--- src/rtl/dmem_lsu.sv ---
// Load/store unit: one word-aligned req/ack memory transaction per access,
// with load lane extraction/extension, store lane replication and error flagging.
module dmem_lsu #(
  parameter int unsigned TIMEOUT = 16
) (
  input  logic        i_clk,
  input  logic        i_rst,
  input  logic        i_lsu_req,
  input  logic        i_lsu_we,
  input  logic [2:0]  i_funct3,
  input  logic [31:0] i_addr,
  input  logic [31:0] i_store_data,
  output logic        o_lsu_busy,
  output logic        o_lsu_done,
  output logic        o_lsu_err,
  output logic [31:0] o_dmem_output,
  output logic        o_mem_req,
  output logic        o_mem_we,
  output logic [31:0] o_mem_addr,
  output logic [31:0] o_mem_wdata,
  output logic [3:0]  o_mem_wstrb,
  input  logic        i_mem_ack,
  input  logic [31:0] i_mem_rdata
);

  typedef enum logic [1:0] {
    S_IDLE = 2'd0,
    S_REQ  = 2'd1,
    S_DONE = 2'd2
  } state_t;

  localparam logic [7:0] CNT_LAST = 8'(TIMEOUT - 1);

  state_t      r_state;
  state_t      w_state_nxt;
  logic        r_we;
  logic [2:0]  r_f3;
  logic [1:0]  r_alo;
  logic [31:0] r_addr;
  logic [31:0] r_wdata;
  logic [3:0]  r_wstrb;
  logic [7:0]  r_cnt;
  logic [7:0]  w_cnt_nxt;
  logic        r_err;
  logic        w_err_nxt;
  logic [31:0] r_dout;
  logic        w_accept;
  logic        w_load_ok;

  function automatic logic f_legal(input logic we, input logic [2:0] f3, input logic [1:0] alo);
    logic ok;
    case (f3)
      3'b000:  ok = 1'b1;
      3'b001:  ok = ~alo[0];
      3'b010:  ok = (alo == 2'b00);
      3'b100:  ok = ~we;
      3'b101:  ok = ~we & ~alo[0];
      default: ok = 1'b0;
    endcase
    return ok;
  endfunction

  function automatic logic [31:0] f_wdata(input logic [2:0] f3, input logic [31:0] sd);
    logic [31:0] d;
    case (f3[1:0])
      2'b00:   d = {4{sd[7:0]}};
      2'b01:   d = {2{sd[15:0]}};
      default: d = sd;
    endcase
    return d;
  endfunction

  function automatic logic [3:0] f_wstrb(input logic [2:0] f3, input logic [1:0] alo);
    logic [3:0] s;
    case (f3[1:0])
      2'b00:   s = 4'b0001 << alo;
      2'b01:   s = alo[1] ? 4'b1100 : 4'b0011;
      default: s = 4'b1111;
    endcase
    return s;
  endfunction

  function automatic logic [31:0] f_extract(input logic [2:0] f3, input logic [1:0] alo,
                                            input logic [31:0] rd);
    logic [7:0]  b;
    logic [15:0] h;
    logic [31:0] v;
    b = rd[8*alo +: 8];
    h = rd[16*alo[1] +: 16];
    case (f3)
      3'b000:  v = {{24{b[7]}}, b};
      3'b001:  v = {{16{h[15]}}, h};
      3'b100:  v = {24'h000000, b};
      3'b101:  v = {16'h0000, h};
      default: v = rd;
    endcase
    return v;
  endfunction

  always_ff @(posedge i_clk) begin
    if (i_rst) begin
      r_state <= S_IDLE;
    end else begin
      r_state <= w_state_nxt;
    end
  end

  // Illegal accesses skip REQ entirely; the wait counter tracks REQ cycles without ack.
  always_comb begin
    w_state_nxt = r_state;
    w_accept    = 1'b0;
    w_load_ok   = 1'b0;
    w_err_nxt   = 1'b0;
    w_cnt_nxt   = r_cnt;
    case (r_state)
      S_IDLE: begin
        if (i_lsu_req) begin
          w_accept = 1'b1;
          if (f_legal(i_lsu_we, i_funct3, i_addr[1:0])) begin
            w_state_nxt = S_REQ;
            w_cnt_nxt   = 8'd0;
          end else begin
            w_state_nxt = S_DONE;
            w_err_nxt   = 1'b1;
          end
        end else begin
          w_state_nxt = S_IDLE;
        end
      end
      S_REQ: begin
        if (i_mem_ack) begin
          w_state_nxt = S_DONE;
          w_load_ok   = ~r_we;
        end else if (r_cnt == CNT_LAST) begin
          w_state_nxt = S_DONE;
          w_err_nxt   = 1'b1;
          w_cnt_nxt   = r_cnt + 8'd1;
        end else begin
          w_cnt_nxt   = r_cnt + 8'd1;
        end
      end
      S_DONE:  w_state_nxt = S_IDLE;
      default: w_state_nxt = S_IDLE;
    endcase
  end

  always_ff @(posedge i_clk) begin
    if (i_rst) begin
      r_we    <= 1'b0;
      r_f3    <= 3'b000;
      r_alo   <= 2'b00;
      r_addr  <= 32'h0000_0000;
      r_wdata <= 32'h0000_0000;
      r_wstrb <= 4'b0000;
      r_cnt   <= 8'd0;
      r_err   <= 1'b0;
      r_dout  <= 32'h0000_0000;
    end else begin
      if (w_accept) begin
        r_we    <= i_lsu_we;
        r_f3    <= i_funct3;
        r_alo   <= i_addr[1:0];
        r_addr  <= {i_addr[31:2], 2'b00};
        r_wdata <= f_wdata(i_funct3, i_store_data);
        r_wstrb <= i_lsu_we ? f_wstrb(i_funct3, i_addr[1:0]) : 4'b0000;
      end
      if (w_load_ok) begin
        r_dout <= f_extract(r_f3, r_alo, i_mem_rdata);
      end
      r_cnt <= w_cnt_nxt;
      r_err <= w_err_nxt;
    end
  end

  assign o_lsu_busy    = (r_state != S_IDLE);
  assign o_lsu_done    = (r_state == S_DONE);
  assign o_lsu_err     = r_err;
  assign o_dmem_output = r_dout;
  assign o_mem_req     = (r_state == S_REQ);
  assign o_mem_we      = r_we & (r_state == S_REQ);
  assign o_mem_addr    = r_addr;
  assign o_mem_wdata   = r_wdata;
  assign o_mem_wstrb   = r_wstrb;

endmodule

--- config.mk ---
export PLATFORM = asap7
export DESIGN_NAME = dmem_lsu
export DESIGN_NICKNAME = d
export VERILOG_FILES = /design/src/rtl/dmem_lsu.sv
export SDC_FILE = /design/constraint.sdc
export NUM_CORES = 1
export LEC_CHECK = 0
export BUFFER_PORTS_ARGS = -buffer_cell BUFx2_ASAP7_75t_R
export CAP_MARGIN = 25
export CORE_MARGIN = 1
export CORE_UTILIZATION = 50
export CORNER = TC
export CTS_CLUSTER_DIAMETER = 25
export DETAILED_ROUTE_END_ITERATION = 10
export MAX_ROUTING_LAYER = M5
export PLACE_DENSITY = 0.79
export SLEW_MARGIN = 20
export SYNTH_ARGS = -nofsm -noshare
export SYNTH_HDL_FRONTEND = slang
export SYNTH_SLANG_ARGS = --single-unit
--- constraint.sdc ---
# times in ps, capacitances in fF
create_clock -name i_clk -period 300 [get_ports i_clk]
set_input_delay 60 -clock i_clk [delete_from_list [all_inputs] [get_ports i_clk]]
set_output_delay 60 -clock i_clk [all_outputs]
set_load 1 [all_outputs]
; Word-level counts from Yosys, hierarchy flattened
; Cells that the tools add are included.
[op_classes]
shifts = 3
n_reduce_logical = 8
muxes = 26
n_addsub = 1
eq_ne = 15
bitwise_logic = 5
[op_table]
columns = operator, n
row1 = 32-bit case mux with 4 select lines, 1
row2 = 32-bit case mux with 2 select lines, 1
row3 = 32-bit by 6-bit indexed part select with 16-bit output, 1
row4 = 32-bit by 6-bit indexed part select with 8-bit output, 1
row5 = 8-bit two-way mux, 3
row6 = 8-bit case mux with 2 select lines, 1
row7 = 3-bit == test (second input constant), 4
row8 = 1-bit two-way mux, 10
row9 = 8-bit by 1-bit adder with 8-bit output (second input constant), 1
row10 = 8-bit by 4-bit == test with 1-bit output (second input constant), 1
row11 = 2-bit two-way mux, 4
row12 = 4-bit two-way mux, 2
row13 = 4-bit case mux with 2 select lines, 1
row14 = 3-bit by 1-bit == test with 1-bit output (second input constant), 2
row15 = 2-bit zero test, 3
row16 = 3-bit zero test, 2
row17 = 2-bit inequality test (second input constant), 3
row18 = 1-bit case mux with 5 select lines, 1
row19 = 2-bit by 1-bit == test with 1-bit output (second input constant), 2
row20 = 2-bit case mux with 2 select lines, 1
row21 = 4-bit AND reduction, 1
row22 = 2-bit nonzero test, 2
row23 = 1-bit by 2-bit << shifter with 4-bit output (first input constant), 1
row24 = 3-bit by 2-bit == test with 1-bit output (second input constant), 1
row25 = 5 further kinds, 8
[totals]
register_bits = 115
elab_cells = 68

; Depth between registers and ports, before layout
; Gate-level depths: netlist of run 1.
[depth]
depth_word = 8
ltp_mapped = 8

; Least setup slack after synthesis of run 1
; No wires, ideal clock.
[synth_path]
kind = input to register
from = in i_funct3[1]
to = reg r_cnt[7]
path_stages = 6
t_arrival_ps = 233.0
path_slack_ps = 45.4
setup_time_ps = 21.6
required_time_ps = 278.4
cell_sequence = BUFx3 > AO221x1 > AO21x2 > AND2x4 > OR5x1 > AOI21x1
[synth_between]
elab_chain_len = 6
elab_cells_between_ends = 10
classes_between = 5 x eq/ne / 3 x mux / 2 x reduce/logical
[synth_rtl]
columns = element, line
row1 = start: declaration, 10  ; input logic [2:0] i_funct3,
row2 = 3-bit == test (tied with other cells), 52  ; case (f3)
row3 = 1-bit case mux with 5 select lines (*), 52
row4 = 1-bit two-way mux (*), 117  ; if (i_lsu_req) begin
row5 = 1-bit two-way mux (*), 115  ; case (r_state)
row6 = 2-bit inequality test (no source line) (*), n/a
row7 = 4-bit AND reduction (no source line) (*), n/a
row8 = end signal: assignment, 170  ; r_cnt <= w_cnt_nxt;
row9 = end: declaration, 42  ; logic [7:0] r_cnt;
; Mark *: on every way between the ends. The rest lies on a longest branch, timed or not. The select of a mux whose other input is x is not followed.
; A chain may end at the register's enable or synchronous reset.

; Worst setup path in the final report of run 1
[layout_path]
from = reg r_state[0]
to = out o_mem_req
[layout_between]
elab_chain_len = 1
[layout_rtl]
columns = element, line
row1 = start: declaration, 34  ; state_t r_state;
row2 = start signal: assignment, 104  ; r_state <= w_state_nxt;
row3 = 2-bit by 1-bit == test with 1-bit output, 179  ; assign o_mem_req = (r_state == S_REQ);
row4 = end: declaration, 17  ; output logic o_mem_req,
; Every way passes these cells.

==> impl_metrics.tcl, run 1 <==
set metrics [dict create \
    status "completed" \
    numCtsBuffers 17 \
    slew_violations 0 \
    clk_latency_ps 81 \
    p_leak_nw 93.26 \
    async_flop_share 0 \
    grt_pass1_vias 6494 \
    die_area_sq_um 224.5 \
    placed_cell_area_sq_um 99.87 \
    worst_pin_slew_ps 180.3 \
    final_common_cell "BUFx2" \
    io_buffers 206 \
    drt_first_pass_iters 4 \
    synthCells 662 \
    start_util 0.5146 \
    crit_type "flop to primary output" \
    synth_area_leaders "DFFHQNx1, OA211x2, INVx1" \
    wl_per_cell_um 2.054 \
    cp.arrival_ps 223 \
    synth_seq_area_share 0.3979 \
    synth_cell_types 34 \
    fmax_mhz 3533 \
    synth-compound-area-share 0.3231 \
    num-nets-final 963 \
    synth_top_area_cell "DFFHQNx1" \
    synthXorXnorAreaFrac 0.005708 \
    avgSynthCellArea_sq_um 0.1273 \
    synth_top_area_share 0.3979 \
    skew_ps 4.762 \
    totalWireLength_um 1984 \
    relSlewSlack 0.4367 \
    cp_max_fo 6 \
    ctsRootBufferMaster "BUFx4" \
    rsz0062_at_grt "false" \
    cp.required_ps 240 \
    cts_sinks 115 \
    grt_max_degree 67 \
    synth_comb_area_leader "compound AO/OA/AOI/OAI gates" \
    grt.total_usage 0.1384 \
    fin_area_sq_um 105.6 \
    vias 6651 \
    hp-class "input port to flop" \
    grt_first_pass_wirelength_um 3105 \
    htreeDepth 4 \
    clock_path_buffers 2 \
    critPathCaptureType "primary output" \
    drive_gt1_frac 0.4874 \
    grt-ovfl-total 0 \
    synth-main-ff-cell "DFFHQNx1" \
    post_synth_fa_ha_maj_area_fraction 0 \
    areaGrowthSynthToFinish_pct 25.32 \
    vdd_drop_max_mv 4.127 \
    ios 209 \
    viasPerCell 6.885 \
    setup_viol 0 \
    cts_hold_buf 0 \
    fin_setup_tns_ps 0 \
    period_needed_ps 283.1 \
    drtAntennaViolNets 0 \
    drc 0 \
    power_density_mw_per_mm2 12360 \
    final_cell_mix "BUFx2, INVx1, DFFHQNx1, OA211x2, NAND2x1" \
    cp-start-kind "flop" \
    clkTransAtPathRegs_ps 13 \
    hpwlAfterDp_um 1508 \
    die_y_um 14.98 \
    yosys_warnings 1 \
    fin_crit_sh 0.9435 \
    num_rows 47 \
    antenna_cells 0 \
    netlist_area_sq_um 84.29 \
    core-area_sq_um 163.8 \
    synth_seq_cells 115 \
    drt_iter0_markers 168 \
    cts_tree "built" \
    yosys.area_share.simple 0.1559 \
    hold-worst-slack_ps 8.692 \
    place_congestion 0.6986 \
    final_core_util 0.6450 \
    maxCapViolCount 0 \
    die_w_um 14.98 \
    hold_violations 0 \
]
kinds of logic after synthesis:
group	after synthesis
compound gates	217
other cells	1
buf+inv	182
simple gates	144
xor+xnor	3
flops	115
sequential cells by signal, indices dropped and copies added (netlist names):
signal	count
r_f3	3
r_alo	2
o_mem_addr	30
o_dmem_output	32
r_state	2
r_cnt	8
o_mem_wdata	32
o_lsu_err	1
o_mem_wstrb	4
r_we	1
final cells by class:
cell class / instances / area (sq um)
clock buffers: 27 / 4.928
multi-input cells: 364 / 40.85
inverters: 132 / 5.803
flip-flops and latches: 115 / 33.56
repair buffers: 227 / 17.26
tie cells: 2 / 0.08748
well taps: 94 / 2.741
clock inverters: 5 / 0.3937
fillers: 814 / 58.15
report_power, final:
group | leakage [nW] | switching, W | internal (W)
Combinational | 59.7 | 0.000129 | 0.000131
Sequential | 25.9 | 0.0000160 | 0.000503
Clock | 7.65 | 0.000189 | 0.000338
synth_stat cells (3+ instances only):
cell type,instances
AND2x2,16
DFFHQNx1,115
OR3x1,4
AOI221x1,23
OA21x2,16
OR2x2,39
INVx1,130
AO21x1,44
BUFx6f,5
BUFx2,42
OAI21x1,10
OA211x2,84
BUFx3,3
NAND2x1,59
AOI21x1,10
OR4x1,5
AO221x1,6
AND3x1,8
AOI211x1,21
stage by stage:
stage                     setup slack (ps)  total power [W]  cells
after CTS                            7.467         0.001310    965
after detailed placement             16.10        0.0007894    930
after global routing                 7.703         0.001339    966
final                                16.94         0.001306    966
after global placement               25.96        0.0007863    930
after floorplan                      45.38        0.0007099    663
worst max-delay path: stages, from the launching register on:
cell      delay (ps)
DFFHQNx2          61
INVx1             18
NAND2x1           18
INVx2             20
BUFx2             24
final timing paths:
path | from | end | slack [ps] | depth (start not counted)
worst max register to register | r_alo[0]$_SDFFE_PP0P_ | o_dmem_output[13]$_SDFFE_PP0P_ | 28 | 5
worst min register to register | o_mem_wdata[19]$_SDFFE_PP0P_ | o_mem_wdata[19]$_SDFFE_PP0P_ | 58 | 1
worst min-delay path | i_mem_rdata[19] | o_dmem_output[19]$_SDFFE_PP0P_ | 9 | 3
worst max-delay path | r_state[0]$_SDFFE_PP0P_ | o_mem_req | 17 | 4
timing repair:
item / 4_1_cts / 5_1_grt
endpoints found under the setup margin: 1 / 0
resized for setup: 2 / 0
hold endpoints to repair: 0 / 0
setup buffers: 3 / 0
layer usage:
metal	global-route usage	wire, um	vias up
M7	-	0	-
M6	-	0	0
M5	0.03472	88	0
M4	0.05539	274	96
M3	0.1956	879	501
M2	0.2375	741	3427
M1	-	-	2627
No activity file was read; power rests on OpenSTA's default activity.
==> run 2: changes to the inputs <==
Settings changed: RECOVER_POWER from default to 100.
==> run 2 against run 1 <==
Compared with the run above: wire length shrank 0.20%; power about the same; combinational power about the same; critical path type is now flop to flop; hold slack gained 0.25 ps; largest power group unchanged; critical path depth grew 3; clock power is essentially flat; fmax fell by 0.24%; clock skew down 0.10 ps; sequential share of layout area up 0.066 points; sequential power about the same; final cell count unchanged; final area shrank 0.21%.
==> impl_metrics.tcl, run 2 (synthesis results as in run 1) <==
set metrics [dict create \
    status "completed" \
    relSlewSlack 0.4461 \
    numCtsBuffers 17 \
    grt.total_usage 0.1384 \
    ios 209 \
    dr_wl_m3_um 874 \
    setup_viol 0 \
    power_density_mw_per_mm2 12380 \
    min_from "i_mem_rdata[19]" \
    hold_violations 0 \
    num_rows 47 \
    grt_first_pass_wirelength_um 3105 \
    wl_per_cell_um 2.050 \
    num-nets-final 963 \
    htreeDepth 4 \
    grt_max_degree 67 \
    seq_power_share 0.398 \
    cts_tree "built" \
    drc 0 \
    cp_max_fo 33 \
    critPathCaptureType "flop" \
    switching_share 0.2557 \
    skew_ps 4.658 \
    maxCapViolCount 0 \
    drt-m2-wl_um 739 \
    pwr-share-clk 0.404 \
    antenna_cells 0 \
    die_y_um 14.98 \
    grt_pass1_vias 6494 \
    drive_gt1_frac 0.4862 \
    total_power_w 0.001305 \
    crit_type "flop to flop" \
    p_leak_nw 92.66 \
    clkTransAtPathRegs_ps 13 \
    clk_latency_ps 81 \
    p_int_w 0.0009712 \
    cts_hold_buf 0 \
    p_switching_w 0.0003337 \
    rsz0062_at_grt "false" \
    viasPerCell 6.899 \
    fmax_mhz 3524 \
    cts_sinks 115 \
    final_common_cell "BUFx2" \
    final_cell_mix "BUFx2, INVx1, DFFHQNx1, OA211x2, NAND2x1" \
    die_w_um 14.98 \
    worst_pin_slew_ps 177.3 \
    vdd_drop_max_mv 4.142 \
    drt_iter0_markers 187 \
    totalWireLength_um 1980 \
    fin_crit_sh 0.9458 \
    slew_violations 0 \
    crit_path_start "r_state[1]$_SDFFE_PP0P_" \
    die_area_sq_um 224.5 \
    clock_path_buffers 2 \
    wl_m4_um 278 \
    drt_first_pass_iters 4 \
    grt-ovfl-total 0 \
    r2r_start "r_state[1]$_SDFFE_PP0P_" \
    pwr-share-comb 0.198 \
    place_congestion 0.6986 \
    fin_setup_tns_ps 0 \
    io_buffers 206 \
    core-area_sq_um 163.8 \
    start_util 0.5146 \
    ctsRootBufferMaster "BUFx4" \
    hp-class "input port to flop" \
    vias 6664 \
    cp-start-kind "flop" \
    period_needed_ps 283.7 \
    cp.required_ps 368 \
    areaGrowthSynthToFinish_pct 25.06 \
    cp.arrival_ps 352 \
    hpwlAfterDp_um 1508 \
    drtAntennaViolNets 0 \
]
run 2: cell types whose count changed in the layout (fill, tap and decap cells not counted):
cell / before / now
AND2x2: 16 / 18
AND2x4: 2 / 0
AO21x1: 44 / 45
AO21x2: 1 / 0
BUFx2: 209 / 211
BUFx3: 16 / 15
BUFx6f: 3 / 2
run 2: worst paths after layout:
path,slack (ps),end,cells past startpoint
max,16,o_dmem_output[7]$_SDFFE_PP0P_,7
min,9,o_dmem_output[19]$_SDFFE_PP0P_,3
max reg2reg,16,o_dmem_output[7]$_SDFFE_PP0P_,7
min reg2reg,58,o_mem_wdata[19]$_SDFFE_PP0P_,1
run 2: final cells by class:
| cell class | instances | area, sq um |
|---|---|---|
| multi-input combinational | 364 | 40.72 |
| clock inverter | 5 | 0.3937 |
| tap | 94 | 2.741 |
| fill | 819 | 58.36 |
| clock buffer | 27 | 4.928 |
| inverter | 132 | 5.803 |
| tie | 2 | 0.08748 |
| sequential | 115 | 33.56 |
| timing repair buffer | 227 | 17.18 |
run 2: timing repair:
| item | in CTS | in global routing |
|---|---|---|
| setup buffers | 3 | 0 |
| endpoints found under the setup margin | 1 | 0 |
| gates resized for setup | 2 | 0 |
run 2: critical path, cell delays in order, from the launching register on:
cell and delay, ps:
DFFHQNx2 60, BUFx2 25, INVx2 9, OR4x1 42
BUFx3 53, OR3x1 44, OAI21x1 11, NOR3x1 17
run 2: through the flow:
step | setup slack [ps] | std cells | util | hold slack [ps] | instance area [sq um]
2_1_floorplan | 45.38 | 663 | - | 56.38 | 84.33
3_3_place_gp | 25.96 | 930 | 0.6098 | 58.29 | 99.87
3_5_place_dp | 16.10 | 930 | 0.6098 | 57.79 | 99.87
4_1_cts | 7.467 | 965 | 0.6441 | 7.249 | 105.5
5_1_grt | 5.990 | 966 | 0.6436 | 4.674 | 105.4
6_report | 16.26 | 966 | 0.6436 | 8.943 | 105.4
run 2: power groups by stage:
stage	clock (W)	combinational [W]	sequential [W]
6_report	0.000527	0.000259	0.000519
5_1_grt	0.000546	0.000272	0.000520
4_1_cts	0.000530	0.000260	0.000520
3_5_place_dp	0	0.000257	0.000533
3_3_place_gp	0	0.000254	0.000532
2_1_floorplan	0	0.000182	0.000528
run 2: per-layer routing:
metal / up-vias / GRT usage / share of wire
M1: 2627 / - / -
M2: 3424 / 0.2375 / 0.37
M3: 521 / 0.1956 / 0.44
M4: 92 / 0.05539 / 0.14
M5: 0 / 0.03472 / 0.044
M6: 0 / - / 0
M7: - / - / 0
==> run 3: changes to the inputs <==
Settings changed: CORE_ASPECT_RATIO from default to 0.5.
==> run 3 against run 2 <==
Compared with the run above: clock skew shrank 0.19 ps; register-to-register slack about the same; power decreased by 1.6%; global-route usage down 0.39 points; clock-buffer cell count is 1 higher; wire length is 1.9% lower; first-iteration DRC count rose by 24%; flip-flop and latch count did not move; final area down 1.2%; critical endpoint is now o_mem_req.
==> impl_metrics.tcl, run 3 (synthesis results as in run 1) <==
set metrics [dict create \
    grt_first_pass_wirelength_um 3015 \
    slew_violations 0 \
    numCtsBuffers 17 \
    rr_worst_depth 4 \
    drc 0 \
    cp-start-kind "flop" \
    antenna_cells 0 \
    r2r_start "r_state[0]$_SDFFE_PP0P_" \
    wl_m4_um 237 \
    areaGrowthSynthToFinish_pct 23.54 \
    top_usage_layer "M2" \
    viasPerCell 7.148 \
    rsz0062_at_grt "false" \
    grt-ovfl-total 0 \
    setup_viol 0 \
    cts_tree "built" \
    ctsRootBufferMaster "BUFx4" \
    instances_no_fill 935 \
    fin_crit_sh 0.9622 \
    wl_per_cell_um 2.077 \
    reg2reg_slack_ps 17 \
    grt_pass1_vias 6312 \
    final_common_cell "BUFx2" \
    core-area_sq_um 163.1 \
    hold_violations 0 \
    min_from "i_mem_rdata[20]" \
    dr_wl_m3_um 855 \
    clock_path_buffers 2 \
    place_congestion 0.6110 \
    hp-class "input port to flop" \
    grt_max_degree 59 \
    io_buffers 206 \
    fin_area_sq_um 104.1 \
    drt_iter0_markers 231 \
    fin_setup_tns_ps 0 \
    cp_max_fo 6 \
    placed_cell_area_sq_um 99.03 \
    die_area_sq_um 227.7 \
    total_power_w 0.001285 \
    final_core_util 0.6384 \
    dp_cells 903 \
    drive_gt1_frac 0.4833 \
    p_leak_nw 91.77 \
    die_y_um 11.18 \
    drtAntennaViolNets 0 \
    cp.required_ps 240 \
    vdd_drop_max_mv 4.570 \
    maxCapViolCount 0 \
    vias 6683 \
    cp.arrival_ps 229 \
    die_w_um 20.36 \
    r2r-end "o_mem_addr[12]$_SDFFE_PP0P_" \
    hpwlAfterDp_um 1459 \
    grt.total_usage 0.1344 \
    cts_hold_buf 0 \
    start_util 0.5168 \
    htreeDepth 4 \
    skew_ps 4.470 \
    holdPathStages 3 \
    drt_first_pass_iters 4 \
    grt_use_m2 0.2256 \
    cts_sinks 115 \
    relSlewSlack 0.3297 \
    num-nets-final 963 \
    grtUsagem3 0.1891 \
    power_density_mw_per_mm2 12340 \
    final_cell_mix "BUFx2, INVx1, DFFHQNx1, OA211x2, NAND2x1" \
    ios 209 \
    use_m4 0.04716 \
    critPathCaptureType "primary output" \
    period_needed_ps 288.7 \
    clkTransAtPathRegs_ps 13 \
    totalWireLength_um 1942 \
    drt-m2-wl_um 719 \
    num_rows 33 \
    crit_type "flop to primary output" \
    holdPathEnd "o_dmem_output[20]$_SDFFE_PP0P_" \
    fmax_mhz 3464 \
    status "completed" \
    worst_pin_slew_ps 214.5 \
    clk_latency_ps 82 \
]
-- run 3: changes by cell type in the layout (fill, tap and decap cells not counted), sizes merged --
cell	change
INV	-4
BUF	+1
-- run 3: worst max path at each step --
stage | end | start | slack, ps | cells past startpoint
floorplan | r_cnt[7]$_SDFFE_PP0P_ | i_funct3[1] | 45 | 6
CTS | o_mem_req | r_state[1]$_SDFFE_PP0P_ | 2 | 3
global placement | r_cnt[7]$_SDFFE_PP0P_ | i_addr[0] | 36 | 6
finish | o_mem_req | r_state[1]$_SDFFE_PP0P_ | 11 | 3
detailed placement | r_cnt[7]$_SDFFE_PP0P_ | i_addr[0] | 34 | 6
global route | o_mem_req | r_state[1]$_SDFFE_PP0P_ | 3 | 3
-- run 3: worst max-delay path, cell delays in order (launching register included) --
cell and delay (ps):
DFFHQNx2 72, NAND2x1 30, INVx2 20, BUFx2 25
-- run 3: cell type report --
type / instances / area (sq um)
clock buffers: 28 / 4.957
clock inverters: 1 / 0.07290
fillers: 867 / 58.98
inverters: 132 / 5.803
multi-input cells: 364 / 40.71
flip-flops and latches: 115 / 33.56
well taps: 66 / 1.925
tie cells: 2 / 0.08748
repair buffers: 227 / 17.01
-- run 3: timing repair --
| item | CTS | global route |
|---|---|---|
| gates resized for setup | 2 | 0 |
| endpoints found under the setup margin | 1 | 1 |
| setup buffers | 1 | 2 |
-- run 3: report_power, final --
group	switching, W	internal, W
Clock	0.000181	0.000328
Combinational	0.000127	0.000129
Sequential	0.0000162	0.000503
Total	0.000324	0.000961
-- run 3: per-layer routing --
| metal | vias to the layer above | part of all wire |
|---|---|---|
| M7 | - | 0 |
| M3 | 460 | 0.44 |
| M6 | 0 | 0 |
| M2 | 3460 | 0.37 |
| M4 | 139 | 0.12 |
| M5 | 0 | 0.066 |
| M1 | 2624 | - |
-- run 3: through the flow --
stage,setup slack [ps],hold WS [ps]
3_5_place_dp,34.26,57.83
4_1_cts,2.265,5.794
5_1_grt,2.605,5.194
2_1_floorplan,45.38,56.38
3_3_place_gp,35.73,58.05
6_report,11.34,8.585
